`config.mk`:
```
export PLATFORM = ihp-sg13g2
export DESIGN_NAME = program_loader
export DESIGN_NICKNAME = d
export VERILOG_FILES = /design/src/rtl/program_loader.sv
export SDC_FILE = /design/constraint.sdc
export NUM_CORES = 1
export LEC_CHECK = 0
export ABC_CLOCK_PERIOD_IN_PS = 3000
export BUFFER_PORTS_ARGS = -buffer_cell sg13g2_buf_2
export CELL_PAD_IN_SITES_DETAIL_PLACEMENT = 1
export CELL_PAD_IN_SITES_GLOBAL_PLACEMENT = 2
export CORE_MARGIN = 30
export CORE_UTILIZATION = 35
export CTS_CLUSTER_SIZE = 8
export DETAILED_ROUTE_END_ITERATION = 7
export HOLD_SLACK_MARGIN = 0.02
export PLACE_DENSITY = 0.88
export SLEW_MARGIN = 20
export SYNTH_ARGS = -nofsm -noshare
export SYNTH_HDL_FRONTEND = slang
export SYNTH_SLANG_ARGS = --single-unit
```
`constraint.sdc`:
```
create_clock -name clk -period 3 [get_ports clk]
set_input_delay 0.15 -clock clk [delete_from_list [all_inputs] [get_ports clk]]
set_output_delay 0.15 -clock clk [all_outputs]
set_load 0.01 [all_outputs]
```
`src/rtl/program_loader.sv`:
```
// Load-run-fetch sequencer: streams instruction words into the unified memory, kicks the core,
// then reads back the answer word. Optional RUN watchdog is enabled by defining RUN_TIMEOUT_EN.
module program_loader #(
  parameter int ADDR_W      = 5,
  parameter int DATA_W      = 32,
  parameter int RESULT_ADDR = 31,
  parameter int TIMEOUT_CYC = 1024
) (
  input  logic              clk,
  input  logic              rst_n,
  input  logic              start,
  input  logic [ADDR_W-1:0] base_addr,
  input  logic [ADDR_W:0]   count,
  input  logic              in_valid,
  input  logic [DATA_W-1:0] in_data,
  output logic              in_ready,
  output logic              write_ins,
  output logic [ADDR_W-1:0] ins_address,
  output logic [DATA_W-1:0] ins,
  output logic              cpu_start,
  input  logic              cpu_done,
  output logic [ADDR_W-1:0] result_add,
  input  logic [DATA_W-1:0] resultado_out,
  output logic [DATA_W-1:0] result,
  output logic              result_valid,
  output logic              busy,
  output logic              error
);

  typedef enum logic [2:0] {
    S_IDLE,
    S_LOAD,
    S_SETUP,
    S_STROBE,
    S_START,
    S_RUN,
    S_FETCH,
    S_DONE
  } state_t;

  localparam logic [ADDR_W:0]   MAX_COUNT = (ADDR_W + 1)'(2 ** ADDR_W);
  localparam logic [ADDR_W-1:0] RES_ADDR  = ADDR_W'(RESULT_ADDR);

  state_t            state;
  logic [ADDR_W:0]   idx;
  logic [ADDR_W:0]   count_q;
  logic [ADDR_W-1:0] base_q;
  logic [ADDR_W:0]   idx_next;
  logic [ADDR_W:0]   count_sat;

`ifdef RUN_TIMEOUT_EN
  localparam int TW = $clog2(TIMEOUT_CYC + 1);
  logic [TW-1:0] run_cyc;
`endif

  // idx is one bit wider than the address so a full 2**ADDR_W word load can terminate.
  assign idx_next  = idx + (ADDR_W + 1)'(1);
  assign count_sat = (count > MAX_COUNT) ? MAX_COUNT : count;

  always_ff @(posedge clk or negedge rst_n) begin
    if (!rst_n) begin
      state        <= S_IDLE;
      idx          <= '0;
      count_q      <= '0;
      base_q       <= '0;
      in_ready     <= 1'b0;
      write_ins    <= 1'b0;
      ins_address  <= '0;
      ins          <= '0;
      cpu_start    <= 1'b0;
      result_add   <= RES_ADDR;
      result       <= '0;
      result_valid <= 1'b0;
      busy         <= 1'b0;
      error        <= 1'b0;
`ifdef RUN_TIMEOUT_EN
      run_cyc      <= '0;
`endif
    end else begin
      case (state)
        S_IDLE: begin
          if (start) begin
            busy    <= 1'b1;
            error   <= 1'b0;
            base_q  <= base_addr;
            count_q <= count_sat;
            idx     <= '0;
            if (count_sat == '0) begin
              cpu_start <= 1'b1;
              state     <= S_START;
            end else begin
              in_ready <= 1'b1;
              state    <= S_LOAD;
            end
          end
        end

        // ins/ins_address only move here, so they settle a full cycle before the strobe.
        S_LOAD: begin
          if (in_valid) begin
            ins         <= in_data;
            ins_address <= base_q + idx[ADDR_W-1:0];
            in_ready    <= 1'b0;
            state       <= S_SETUP;
          end
        end

        S_SETUP: begin
          write_ins <= 1'b1;
          state     <= S_STROBE;
        end

        S_STROBE: begin
          write_ins <= 1'b0;
          idx       <= idx_next;
          if (idx_next == count_q) begin
            cpu_start <= 1'b1;
            state     <= S_START;
          end else begin
            in_ready <= 1'b1;
            state    <= S_LOAD;
          end
        end

        S_START: begin
          cpu_start <= 1'b0;
          state     <= S_RUN;
`ifdef RUN_TIMEOUT_EN
          run_cyc   <= TW'(1);
`endif
        end

        // run_cyc counts cycles since cpu_start rose; the watchdog fires TIMEOUT_CYC cycles after it.
        S_RUN: begin
          if (cpu_done) begin
            state <= S_FETCH;
`ifdef RUN_TIMEOUT_EN
          end else if (run_cyc >= TW'(TIMEOUT_CYC - 1)) begin
            error <= 1'b1;
            state <= S_FETCH;
          end else begin
            run_cyc <= run_cyc + TW'(1);
`endif
          end
        end

        S_FETCH: begin
          result_add   <= RES_ADDR;
          result       <= resultado_out;
          result_valid <= 1'b1;
          state        <= S_DONE;
        end

        S_DONE: begin
          result_valid <= 1'b0;
          busy         <= 1'b0;
          state        <= S_IDLE;
        end

        default: begin
          state <= S_IDLE;
        end
      endcase
    end
  end

endmodule

```
Word-level counts from Yosys, hierarchy flattened. Index checks and enable logic that the tools add are counted.

Muxes and demuxes: 22. Equality and inequality tests: 15. $add $sub $neg: 2. Reduce and logical (&&, ||, !) cells: 15. Order comparisons: 1.

Operators with widths (count): $pmux 3 s8 (1); $mux 3 (5); $ne 2x2->1 const B (7); $eq 3x3->1 const B (4); $mux 6 (2); $pmux 6 s2 (1); $mux 1 (8); $reduce_and 2->1 (4); $reduce_bool 2->1 (4); $add 6x1->6 const B (1); $eq 3x2->1 const B (2); $eq 6x6->1 (1); $gt 6x6->1 const B (1); $logic_not 6->1 (1); $pmux 1 s2 (3); $pmux 1 s3 (2); $reduce_bool 3->1 (2); $add 5x5->5 (1); $reduce_and 5->1 (1); $reduce_and 4->1 (1); $eq 3x1->1 const B (1); $logic_not 3->1 (1); $reduce_and 3->1 (1).

Output and inout port bits: 80. Word-level logic and storage cells: 67. Register bits after elaboration: 94. Input bits: 80.

Logic depth before layout (Yosys ltp). Gate-level depths: netlist (run 1).

Word-level depth: 6. Gate-level depth with buffers: 8. Gate-level depth less buffers: 5.

Worst setup path after synthesis (run 1). Ideal clock, no wire load.

Path kind: flip-flop to flip-flop. Start: reg idx[2]. End: reg cpu_start. Buffers on the path: 1. Period minus slack after synthesis: 1112 ps. Setup slack: 1888 ps. Arrival time: 994 ps. Cell stages (with the launch flop): 7. Path through: dfrbpq_1 buf_8 and4_1 xnor2_1 nand3b_1 a221oi_1 a21o_1.

Longest elaborated chain between the ends: 4.

RTL lines: start, declared (line 45) `logic [ADDR_W:0] idx;`; start signal, assigned (line 115) `idx <= idx_next;`; $add 6x1->6 (line 57) `assign idx_next = idx + (ADDR_W + 1)'(1);`; $eq 6x6->1 (line 116) `if (idx_next == count_q) begin`; $ne 2x2->1 (no line); $reduce_and 4->1 (no line); end signal, assigned (line 70) `cpu_start <= 1'b0;`; end signal, assigned (line 117) `cpu_start <= 1'b1;`; end signal, assigned (line 126) `cpu_start <= 1'b0;`; end, declared (line 20) `output logic cpu_start,`.

No other way between the ends. A chain may end at the register's enable or synchronous reset.

Worst setup path in the final report (run 1).
Start: reg state[2]. End: reg ins[2].

Longest elaborated chain between the ends: 2.

RTL lines: start, declared (line 44) `state_t state;`; start signal, assigned (line 62) `state <= S_IDLE;`; start signal, assigned (line 90) `state <= S_START;`; start signal, assigned (line 93) `state <= S_LOAD;`; $eq 3x1->1 (line 80) `case (state)`; $reduce_and 2->1 (no line); end signal, assigned (line 101) `ins <= in_data;`; end, declared (line 19) `output logic [DATA_W-1:0] ins,`.

No other way between the ends.

==> summary.txt, run 1 <==
Status
  • Status: finished, violations left
  • Violated checks: fanout limit

Setup path
  • Crit end category: flip-flop
  • Critical path, cell by cell: buf_1 -> nor2b_1 -> and3_1 -> buf_1 -> buf_1 -> mux2_1
  • CP Launch Type: flip-flop
  • Max stage delay on crit path: roughly 260 ps
  • FF-to-FF End: ins[2]
  • CP most frequent cell: buf_1
  • Critical path class: flip-flop to flip-flop
  • Crit-path slowest cell: buf_1
  • Worst R2R Start: state[2]
  • Depth of the worst register-to-register path: 6
  • Crit path DAT: 1670 ps
  • Reg2reg setup slack: ~1500 ps
  • CP max FO: 8
  • Critical Path RT: about 3200 ps

Power and ir drop
  • Share of power burned in registers: 51.6%
  • Total internal power: just over 4000 uW
  • Psw: between 1000 and 1500 uW
  • PD cells: 536 nW/um^2
  • Share of total power in the clock network: a little over a fifth
  • Peak VDD IR: approximately 4400 uV
  • Sw frac: about a quarter
  • Leakage: 0.714 uW
  • Logic pwr share: a little over a quarter

Layout
  • Share of cells above drive strength 1: between 30% and 40%
  • Number of diodes: 0
  • Area Overhead vs Synth: 34.0%
  • NumNets Final: 606

CTS
  • Later-pin clock latency in the skew report: around 300 ps
  • # clock sinks: 94
  • H-tree Lvls: 4
  • Clock Pin Slew Worst Setup and Hold Paths: 30 ps
  • Root buffer cell: buf_8
  • CTS tree: built
  • Post-CTS Setup Repair Bufs: 0
  • CTS max path bufs: 2
  • TritonCTS buffer count: 17
  • Post-cts resize count: 0

Min path
  • WHS Path Cells: 2
  • Hold path startpoint: in_data[18]
  • Worst hold path type: input port to flip-flop
  • Min-Delay Endpoint: ins[18]

Yosys
  • #FFs+latches synth: 94
  • Yosys Warn Count: 1
  • Synth Instances: around 320
  • Unique masters post-synth: 30
  • Post-synth top flop: dfrbpq_1
  • Seq/Total Area, Yosys: slightly above 60%
  • Cell area after synthesis: around 7500 sq um
  • Average cell area after synthesis: about 23 sq um

GRT
  • Vias in the first global route: around 3400
  • Largest net degree at the start of global routing: 17
  • Initial antenna violation count: 0
  • Grt ovf: 0
  • Gr usage total: approximately 5.8%
  • First-pass GRT wire length: 26.8 mm

Placement
  • DP HPWL: roughly 15 mm
  • Placement Setup Slack: approximately 1500 ps
  • Gpl congestion: 0.573
  • Port Buffer Count: 153

Detailed routing
  • Antenna Nets Post-Route: 0
  • Via/cell ratio: between 5 and 6
  • # DRC: 0
  • 1st-iter DRT viols: about 120
  • Final WL: between 15 and 20 mm
  • WL Metal2: a little over 10 mm
  • DR vias: ~3000
  • Metal4 WL: approximately 110 um
  • WL/cell: between 30 and 40 um
  • Detailed Routing Iterations Pass 1: 4
  • WL Metal3: 8.79 mm

STA
  • Final period util: approximately half
  • Setup TNS: 0 ps
  • Slew @ Worst Pin: around 730 ps
  • Layout Skew: 8.43 ps
  • Number of hold violations in the final report: 0
  • WHS: 42.7 ps
  • Pins over their fanout limit: 1
  • Worst Slack Setup Final: around 1500 ps
  • Max_slew headroom: a little under three quarters
  • Fmax: ~0.67 GHz
  • RSZ-0062 raised after global routing: false
  • Slew Limit Fails: 0
  • Final setup fails: 0
  • Final min period: between 1000 and 1500 ps

Floorplan
  • Top Ports: 160
  • Std cell rows: 38
  • Chip width: around 200 um
  • Initial Utilization: around 36%
  • Core area: ~21000 sq um
  • N_taps: 0
  • Die Y: just over 200 um
  • Area of the die: about 42000 sq um

Flow run
  • Max cap viols: 0
kinds of logic after synthesis:
kind of cell,count (synthesis),share of synthesized area (%)
flip-flops,94,61.6
multiplexers,79,19.2
XOR/XNOR,13,2.53
other,2,0.194
AO/OA/AOI/OAI,35,4.76
AND/OR/NAND/NOR,68,8.09
buffers and inverters,28,3.62
registers in the layout (all words and copies together) (netlist names):
signal        cells
state             3
count_q           6
ins              32
result_valid      1
base_q            5
idx               6
write_ins         1
in_ready          1
cpu_start         1
busy              1
ins_address       5
result           32
critical path: cells and delay by family, from the launching register on:
kind,cells,cell delay (ps)
flops,1,200
simple gates,2,360
buf+inv,3,600
mux,1,220
metal layers:
layer / global-route usage, % / part of all wire, %
Metal3: 9.74 / 46
Metal5: 0 / 0
Metal4: 0 / 0.58
Metal2: 13.9 / 53
how the worst max path moves through the flow:
stage | depth (start not counted) | start | end
3_3_place_gp | 5 | start | count_q[0]
2_1_floorplan | 6 | idx[2] | cpu_start
3_5_place_dp | 6 | state[2] | ins[29]
6_report | 6 | state[2] | ins[2]
5_1_grt | 6 | state[2] | ins[29]
4_1_cts | 6 | state[2] | ins[0]
power groups by stage:
stage               clock network, uW  registers (uW)  logic (uW)
detailed placement                  0            2790        1420
floorplan                           0            2810         753
finish                           1170            2770        1430
global route                     1240            2830        1560
CTS                              1190            2780        1440
global placement                    0            2780        1390
area by class of cell:
| class | instances | area (sq um) |
|---|---|---|
| repair buffers | 206 | 1990 |
| clock buffers | 17 | 749 |
| multi-input cells | 195 | 2580 |
| clock inverters | 2 | 10.9 |
| fillers | 1326 | 10900 |
| inverters | 6 | 32.7 |
| tie cells | 6 | 43.5 |
| flip-flops and latches | 94 | 4600 |
synth_stat cells (4+ instances only):
cell type / instances / area share [%]
dfrbpq_1: 94 / 62
mux2_1: 79 / 19
nor2_1: 17 / 1.7
nand2_1: 15 / 1.5
o21ai_1: 13 / 1.6
a21oi_1: 11 / 1.3
buf_1: 9 / 0.87
nor2b_1: 9 / 1.1
xnor2_1: 9 / 1.7
buf_2: 8 / 0.97
inv_1: 6 / 0.44
a21o_1: 4 / 0.68
a22oi_1: 4 / 0.58
nor3_1: 4 / 0.49
xor2_1: 4 / 0.78
cell usage in the layout (no fill, tap or decap), drive strengths merged, types with 5 or more instances in the layout:
cell type,count
tiehi,5
nor2,17
xnor2,9
inv,8
dfrbpq,94
mux2,79
a21oi,11
nor2b,9
o21ai,13
nand2,15
buf,199
dlygate4sd3,24
metrics by stage:
step                utilization, %  total power, uW  std cells  instance area (sq um)
floorplan                        -             3570        323                   7500
global placement              42.4             4170        483                   8860
detailed placement            42.4             4220        483                   8860
global route                  47.9             5630        526                  10000
CTS                           46.1             5410        503                   9640
finish                        47.9             5370        526                  10000
repair_timing:
action                                  CTS  global route
endpoints found under the hold margin     1            23
endpoints found under the setup margin    0             0
hold buffers                              1            23
Note: power is estimated with default switching activity, not from simulation.
==> run 2, diff against run 1 <==
Settings changed: ABC_CLOCK_PERIOD_IN_PS 3000 to 1400, CORE_UTILIZATION 35 to 34, PLACE_DENSITY 0.88 to 0.86.
Clock period 3 ns to 1.4 ns, I/O delays scaled along.
==> run 2 against run 1 <==
The run still ends with fanout limit unresolved. Maximum frequency grew 17%. Clock skew grew 4.8 ps. Hold slack lost 9.1 ps. Sequential power grew 120%. First-iteration DRC count grew 12%. Worst setup slack lost 1400 ps. Via count grew 11%. Highest routed layer unchanged.
==> summary.txt, run 2 (same netlist as run 1, synthesis figures left out) <==
CTS
  • CTS tree: built
  • Clock Pin Slew Worst Setup and Hold Paths: 30 ps (about the same)
  • Post-cts resize count: 0 (unchanged)
  • Later-pin clock latency in the skew report: 300 ps (about the same)
  • TritonCTS buffer count: 17 (unchanged)
  • Root buffer cell: buf_8
  • CTS max path bufs: 2 (unchanged)
  • H-tree Lvls: 4 (unchanged)
  • # clock sinks: 94 (unchanged)

Layout
  • NumNets Final: 665 (+9.7%)
  • Share of cells above drive strength 1: 30.6% (-1.7 points)
  • Biggest regs: ins: 32 flops, result: 32 flops
  • Number of diodes: 0 (unchanged)
  • Filler Cell Count: 1367 (+3.1%)
  • Final instance area: 10900 sq um (+9.1%)
  • Most frequent cells in the layout: buf_2, dfrbpq_1, mux2_1, dlygate4sd3_1, buf_1
  • Commonest non-fill, non-tap cell in the layout: buf_2
  • Area Overhead vs Synth: 46.2%

Floorplan
  • Area of the die: 43400 sq um (+2.1%)
  • Core area: 21800 sq um (+4.3%)
  • Chip width: 208 um (+1.0%)
  • Top Ports: 160 (unchanged)
  • Initial Utilization: 34.3% (-1.5 points)
  • Std cell rows: 39 (+2.6%)
  • N_taps: 0 (unchanged)
  • Die Y: 208 um (+1.0%)

Setup path
  • Critical path class: flip-flop to flip-flop
  • Crit end category: flip-flop
  • Critical path, cell by cell: buf_1 -> nor2b_1 -> nand4_1 -> nor2b_1 -> a221oi_1 -> buf_2 -> buf_1 -> o21ai_1
  • CP Launch Type: flip-flop
  • Critical Path RT: 1570 ps (-1610 ps)
  • Worst R2R Start: idx[1]
  • Max stage delay on crit path: 260 ps (about the same)
  • CP max FO: 8 (unchanged)
  • Crit path DAT: 1440 ps (-230 ps)
  • Crit path buf inv count: 3 (unchanged)
  • Cell class contributing the biggest share of worst-path delay: buffers and inverters
  • Crit-path slowest cell: dfrbpq_1
  • Reg2reg setup slack: 130 ps (-1380 ps)
  • Depth of the worst register-to-register path: 8 (+2)
  • FF-to-FF End: in_ready

Detailed routing
  • WL Metal3: 8.98 mm (+2.1%)
  • # DRC: 0 (unchanged)
  • WL/cell: 36.9 um (+2.2%)
  • Metal4 WL: 203 um (+83%)
  • WL Metal2: 12.4 mm (+23%)
  • Detailed Routing Iterations Pass 1: 4 (unchanged)
  • Final WL: 21.6 mm (+14%)
  • DR vias: 3333 (+11%)
  • Via/cell ratio: 5.70 (-0.34%)
  • Antenna Nets Post-Route: 0 (unchanged)
  • 1st-iter DRT viols: 135 (+12%)

Placement
  • Port Buffer Count: 153 (unchanged)
  • Placed cell area: 9000 sq um (+1.6%)
  • DP HPWL: 15.7 mm (+2.3%)
  • Gpl congestion: 0.587 (+2.4%)

GRT
  • Gr usage total: 6.60% (+0.80 points)
  • Vias in the first global route: 3753 (+11%)
  • Largest net degree at the start of global routing: 17 (unchanged)
  • First-pass GRT wire length: 30.4 mm (+14%)
  • Initial antenna violation count: 0 (unchanged)
  • Grt ovf: 0 (unchanged)

STA
  • Max_slew headroom: 89.5% (+18 points)
  • Slew Limit Fails: 0 (unchanged)
  • RSZ-0062 raised after global routing: false
  • Layout Skew: 13.3 ps (+4.83 ps)
  • Slew @ Worst Pin: 262 ps (-464 ps)
  • Final period util: 91.0% (+41 points)
  • Final setup fails: 0 (unchanged)
  • Final min period: 1270 ps (-218 ps)
  • Setup TNS: 0 ps (unchanged)
  • Fmax: 0.785 GHz (+17%)
  • Number of hold violations in the final report: 0 (unchanged)
  • Pins over their fanout limit: 1 (unchanged)

Min path
  • Worst hold path type: input port to asynchronous set/reset pin

Flow run
  • Max cap viols: 0 (unchanged)

Power and ir drop
  • PD cells: 1080 nW/um^2 (+100%)
  • Peak VDD IR: 7690 uV (+74%)
  • Leakage: 0.725 uW (+1.6%)

Status
  • Status: finished, violations left
  • Violated checks: fanout limit
==> run 2: cell type report <==
type / count / area (sq um) / area share, %
Clock inverter: 2 / 10.9 / 0.0997
Multi-Input combinational cell: 195 / 2580 / 23.6
Timing Repair Buffer: 265 / 2900 / 26.5
Tie cell: 6 / 43.5 / 0.399
Sequential cell: 94 / 4600 / 42.2
Inverter: 6 / 32.7 / 0.299
Clock buffer: 17 / 749 / 6.86
==> run 2: worst max-delay path by stage <==
stage	start	end	slack [ps]	cells after the start
6_report	idx[1]	in_ready	130	8
3_3_place_gp	idx[1]	state[2]	160	5
2_1_floorplan	idx[2]	cpu_start	290	6
4_1_cts	idx[1]	state[0]	80	5
3_5_place_dp	idx[1]	state[0]	90	5
5_1_grt	idx[1]	in_ready	50	8
==> run 2: repair_timing <==
item                                   CTS  global route
setup endpoints to repair                0             3
hold buffers                            70             0
setup buffers                            0             2
endpoints found under the hold margin   70             0
==> run 2: layer usage <==
| metal | vias up | track usage [%] | part of all wire (%) |
|---|---|---|---|
| Metal2 | 1601 | 17.6 | 57 |
| Metal4 | 0 | 0 | 0.94 |
| Metal5 | - | 0 | 0 |
| Metal3 | 20 | 9.66 | 42 |
| Metal1 | 1712 | - | - |
==> run 2: power by group <==
group / internal (uW) / switching [uW]
Sequential: 5430 / 543
Clock: 1710 / 802
Combinational: 1770 / 1490
Total: 8910 / 2830
==> run 2: stage by stage <==
stage	hold slack [ps]	total power (uW)	cells	utilization, %	worst slack, ps
after floorplan	167	7640	323	-	288
after global placement	259	9000	494	41.3	158
after detailed placement	262	9100	494	41.3	89.2
after CTS	33.8	11800	583	50.0	84.8
after global routing	22.1	12300	585	50.1	45.5
final	33.6	11700	585	50.1	127
==> run 3, diff against run 2 <==
Settings changed: CTS_CLUSTER_SIZE 8 to 7, HOLD_SLACK_MARGIN 0.02 to 0.15.
==> run 3 against run 2 <==
Final cell count is 1.2% higher. Combinational power hardly changed. Count of clock-buffer cells in the layout stayed put. First-iteration DRC count is 18% lower. Register-to-register slack hardly changed. Largest cell class unchanged. The run still ends with fanout limit unresolved.
==> summary.txt, run 3 (same netlist as run 1, synthesis figures left out) <==
Detailed routing
  • Final WL: 21.6 mm (about the same)
  • Via/cell ratio: 5.71 (+0.30%)
  • Detailed Routing Iterations Pass 1: 4 (unchanged)
  • # DRC: 0 (unchanged)
  • DR vias: 3383 (+1.5%)
  • 1st-iter DRT viols: 111 (-18%)
  • Antenna Nets Post-Route: 0 (unchanged)
  • WL/cell: 36.4 um (-1.3%)

GRT
  • Grt ovf: 0 (unchanged)
  • Largest net degree at the start of global routing: 17 (unchanged)
  • Vias in the first global route: 3823 (+1.9%)
  • First-pass GRT wire length: 30.6 mm (+0.66%)
  • Initial antenna violation count: 0 (unchanged)
  • Gr usage total: 6.62% (+0.020 points)

CTS
  • CTS max path bufs: 2 (unchanged)
  • H-tree Lvls: 4 (unchanged)
  • # clock sinks: 94 (unchanged)
  • Post-cts resize count: 0 (unchanged)
  • CTS tree: built
  • Later-pin clock latency in the skew report: 290 ps (about the same)
  • Clock Pin Slew Worst Setup and Hold Paths: 30 ps (about the same)
  • Root buffer cell: buf_8
  • TritonCTS buffer count: 17 (unchanged)

Floorplan
  • Initial Utilization: 34.3% (unchanged)
  • Std cell rows: 39 (unchanged)
  • Core area: 21800 sq um (unchanged)
  • Top Ports: 160 (unchanged)
  • N_taps: 0 (unchanged)
  • Area of the die: 43400 sq um (unchanged)
  • Die Y: 208 um (unchanged)
  • Chip width: 208 um (unchanged)

STA
  • Number of hold violations in the final report: 0 (unchanged)
  • Max_slew headroom: 89.5% (unchanged)
  • Setup TNS: 0 ps (unchanged)
  • Final period util: 90.8% (-0.21 points)
  • Slew @ Worst Pin: 262 ps (+0.000954 ps)
  • Pins over their fanout limit: 1 (unchanged)
  • Layout Skew: 4.45 ps (-8.81 ps)
  • Slew Limit Fails: 0 (unchanged)
  • Final setup fails: 0 (unchanged)
  • RSZ-0062 raised after global routing: false
  • Fmax: 0.787 GHz (+0.23%)
  • Final min period: 1270 ps (-2.94 ps)

Layout
  • Share of cells above drive strength 1: 30.2% (-0.36 points)
  • Area Overhead vs Synth: 47.7%
  • Number of diodes: 0 (unchanged)
  • NumNets Final: 672 (+1.1%)
  • Post-layout util: 50.6% (+0.52 points)
  • Most frequent cells in the layout: buf_2, dfrbpq_1, mux2_1, dlygate4sd3_1, buf_1
  • Commonest non-fill, non-tap cell in the layout: buf_2
  • Filler Cell Count: 1361 (-0.44%)
  • Biggest regs: ins: 32 flops, result: 32 flops

Power and ir drop
  • Peak VDD IR: 7690 uV (about the same)
  • Leakage: 0.720 uW (-0.65%)
  • PD cells: 1070 nW/um^2 (-0.87%)

Min path
  • WHS Path Cells: 5
  • Hold path startpoint: start
  • Min-Delay Endpoint: state[0]
  • Worst hold path type: input port to flip-flop

Setup path
  • Critical Path RT: 1570 ps (about the same)
  • Cell class contributing the biggest share of worst-path delay: buffers and inverters
  • Max stage delay on crit path: 260 ps (about the same)
  • FF-to-FF End: in_ready
  • Crit end category: flip-flop
  • Critical path class: flip-flop to flip-flop
  • Crit path buf inv count: 3 (unchanged)
  • Crit path DAT: 1440 ps (about the same)
  • Depth of the worst register-to-register path: 8 (unchanged)
  • Crit-path slowest cell: dfrbpq_1
  • CP max FO: 8 (unchanged)
  • Worst R2R Start: idx[1]
  • Reg2reg setup slack: 130 ps (about the same)
  • Critical path, cell by cell: buf_1 -> nor2b_1 -> nand4_1 -> nor2b_1 -> a221oi_1 -> buf_2 -> buf_1 -> o21ai_1
  • CP Launch Type: flip-flop

Placement
  • Gpl congestion: 0.587 (unchanged)
  • Port Buffer Count: 153 (unchanged)
  • DP HPWL: 15.7 mm (unchanged)

Status
  • Status: finished, violations left
  • Violated checks: fanout limit

Flow run
  • Max cap viols: 0 (unchanged)
==> run 3: cell types whose count changed in the layout (fill, tap and decap cells not counted), sizes merged <==
cell and change:
dlygate4sd3 +7
==> run 3: worst reg2reg max path: cells and delay by family, from the launching register on <==
kind,cells,stage delay [ps]
AO/OA/AOI/OAI,2,200
buffers and inverters,3,360
flip-flops,1,260
AND/OR/NAND/NOR,3,330
==> run 3: through the flow <==
step                hold slack [ps]  instances  setup WS [ps]  power, uW  area, sq um
floorplan                       167        323            288       7640         7500
global placement                259        494            158       9000         9000
detailed placement              262        494           89.2       9100         9000
CTS                             155        590           84.8      11800        11000
global route                    172        592           57.0      12300        11000
finish                          158        592            129      11800        11000
==> run 3: routing by layer <==
metal	up-vias	routed length [um]	global-route usage, %
Metal3	24	8990	9.70
Metal5	-	0	0
Metal4	0	285	0.165
Metal1	1726	-	-
Metal2	1633	12300	17.5
==> run 3: timing repair <==
action                                  CTS  global route
hold buffers                             77             0
endpoints found under the setup margin    0             1
setup buffers                             0             2
endpoints found under the hold margin    78             0
==> run 3: where the power goes <==
| part | total [uW] | internal, uW | switching (uW) |
|---|---|---|---|
| combinational | 3280 | 1780 | 1490 |
| clock | 2520 | 1710 | 807 |
| sequential | 5960 | 5430 | 539 |
==> run 3: worst max-delay path by stage <==
stage           start   endpoint  cells past startpoint
2_1_floorplan  idx[2]  cpu_start                      6
3_3_place_gp   idx[1]   state[2]                      5
3_5_place_dp   idx[1]   state[0]                      5
4_1_cts        idx[1]   state[0]                      5
5_1_grt        idx[1]   in_ready                      8
6_report       idx[1]   in_ready                      8
==> run 3: cell type report <==
class	instances	area (sq um)	area share, %
clock buffer	17	749	6.79
tie	6	43.5	0.395
clock inverter	2	10.9	0.0987
sequential	94	4600	41.7
multi-input combinational	195	2580	23.4
timing repair buffer	272	3010	27.3
inverter	6	32.7	0.296
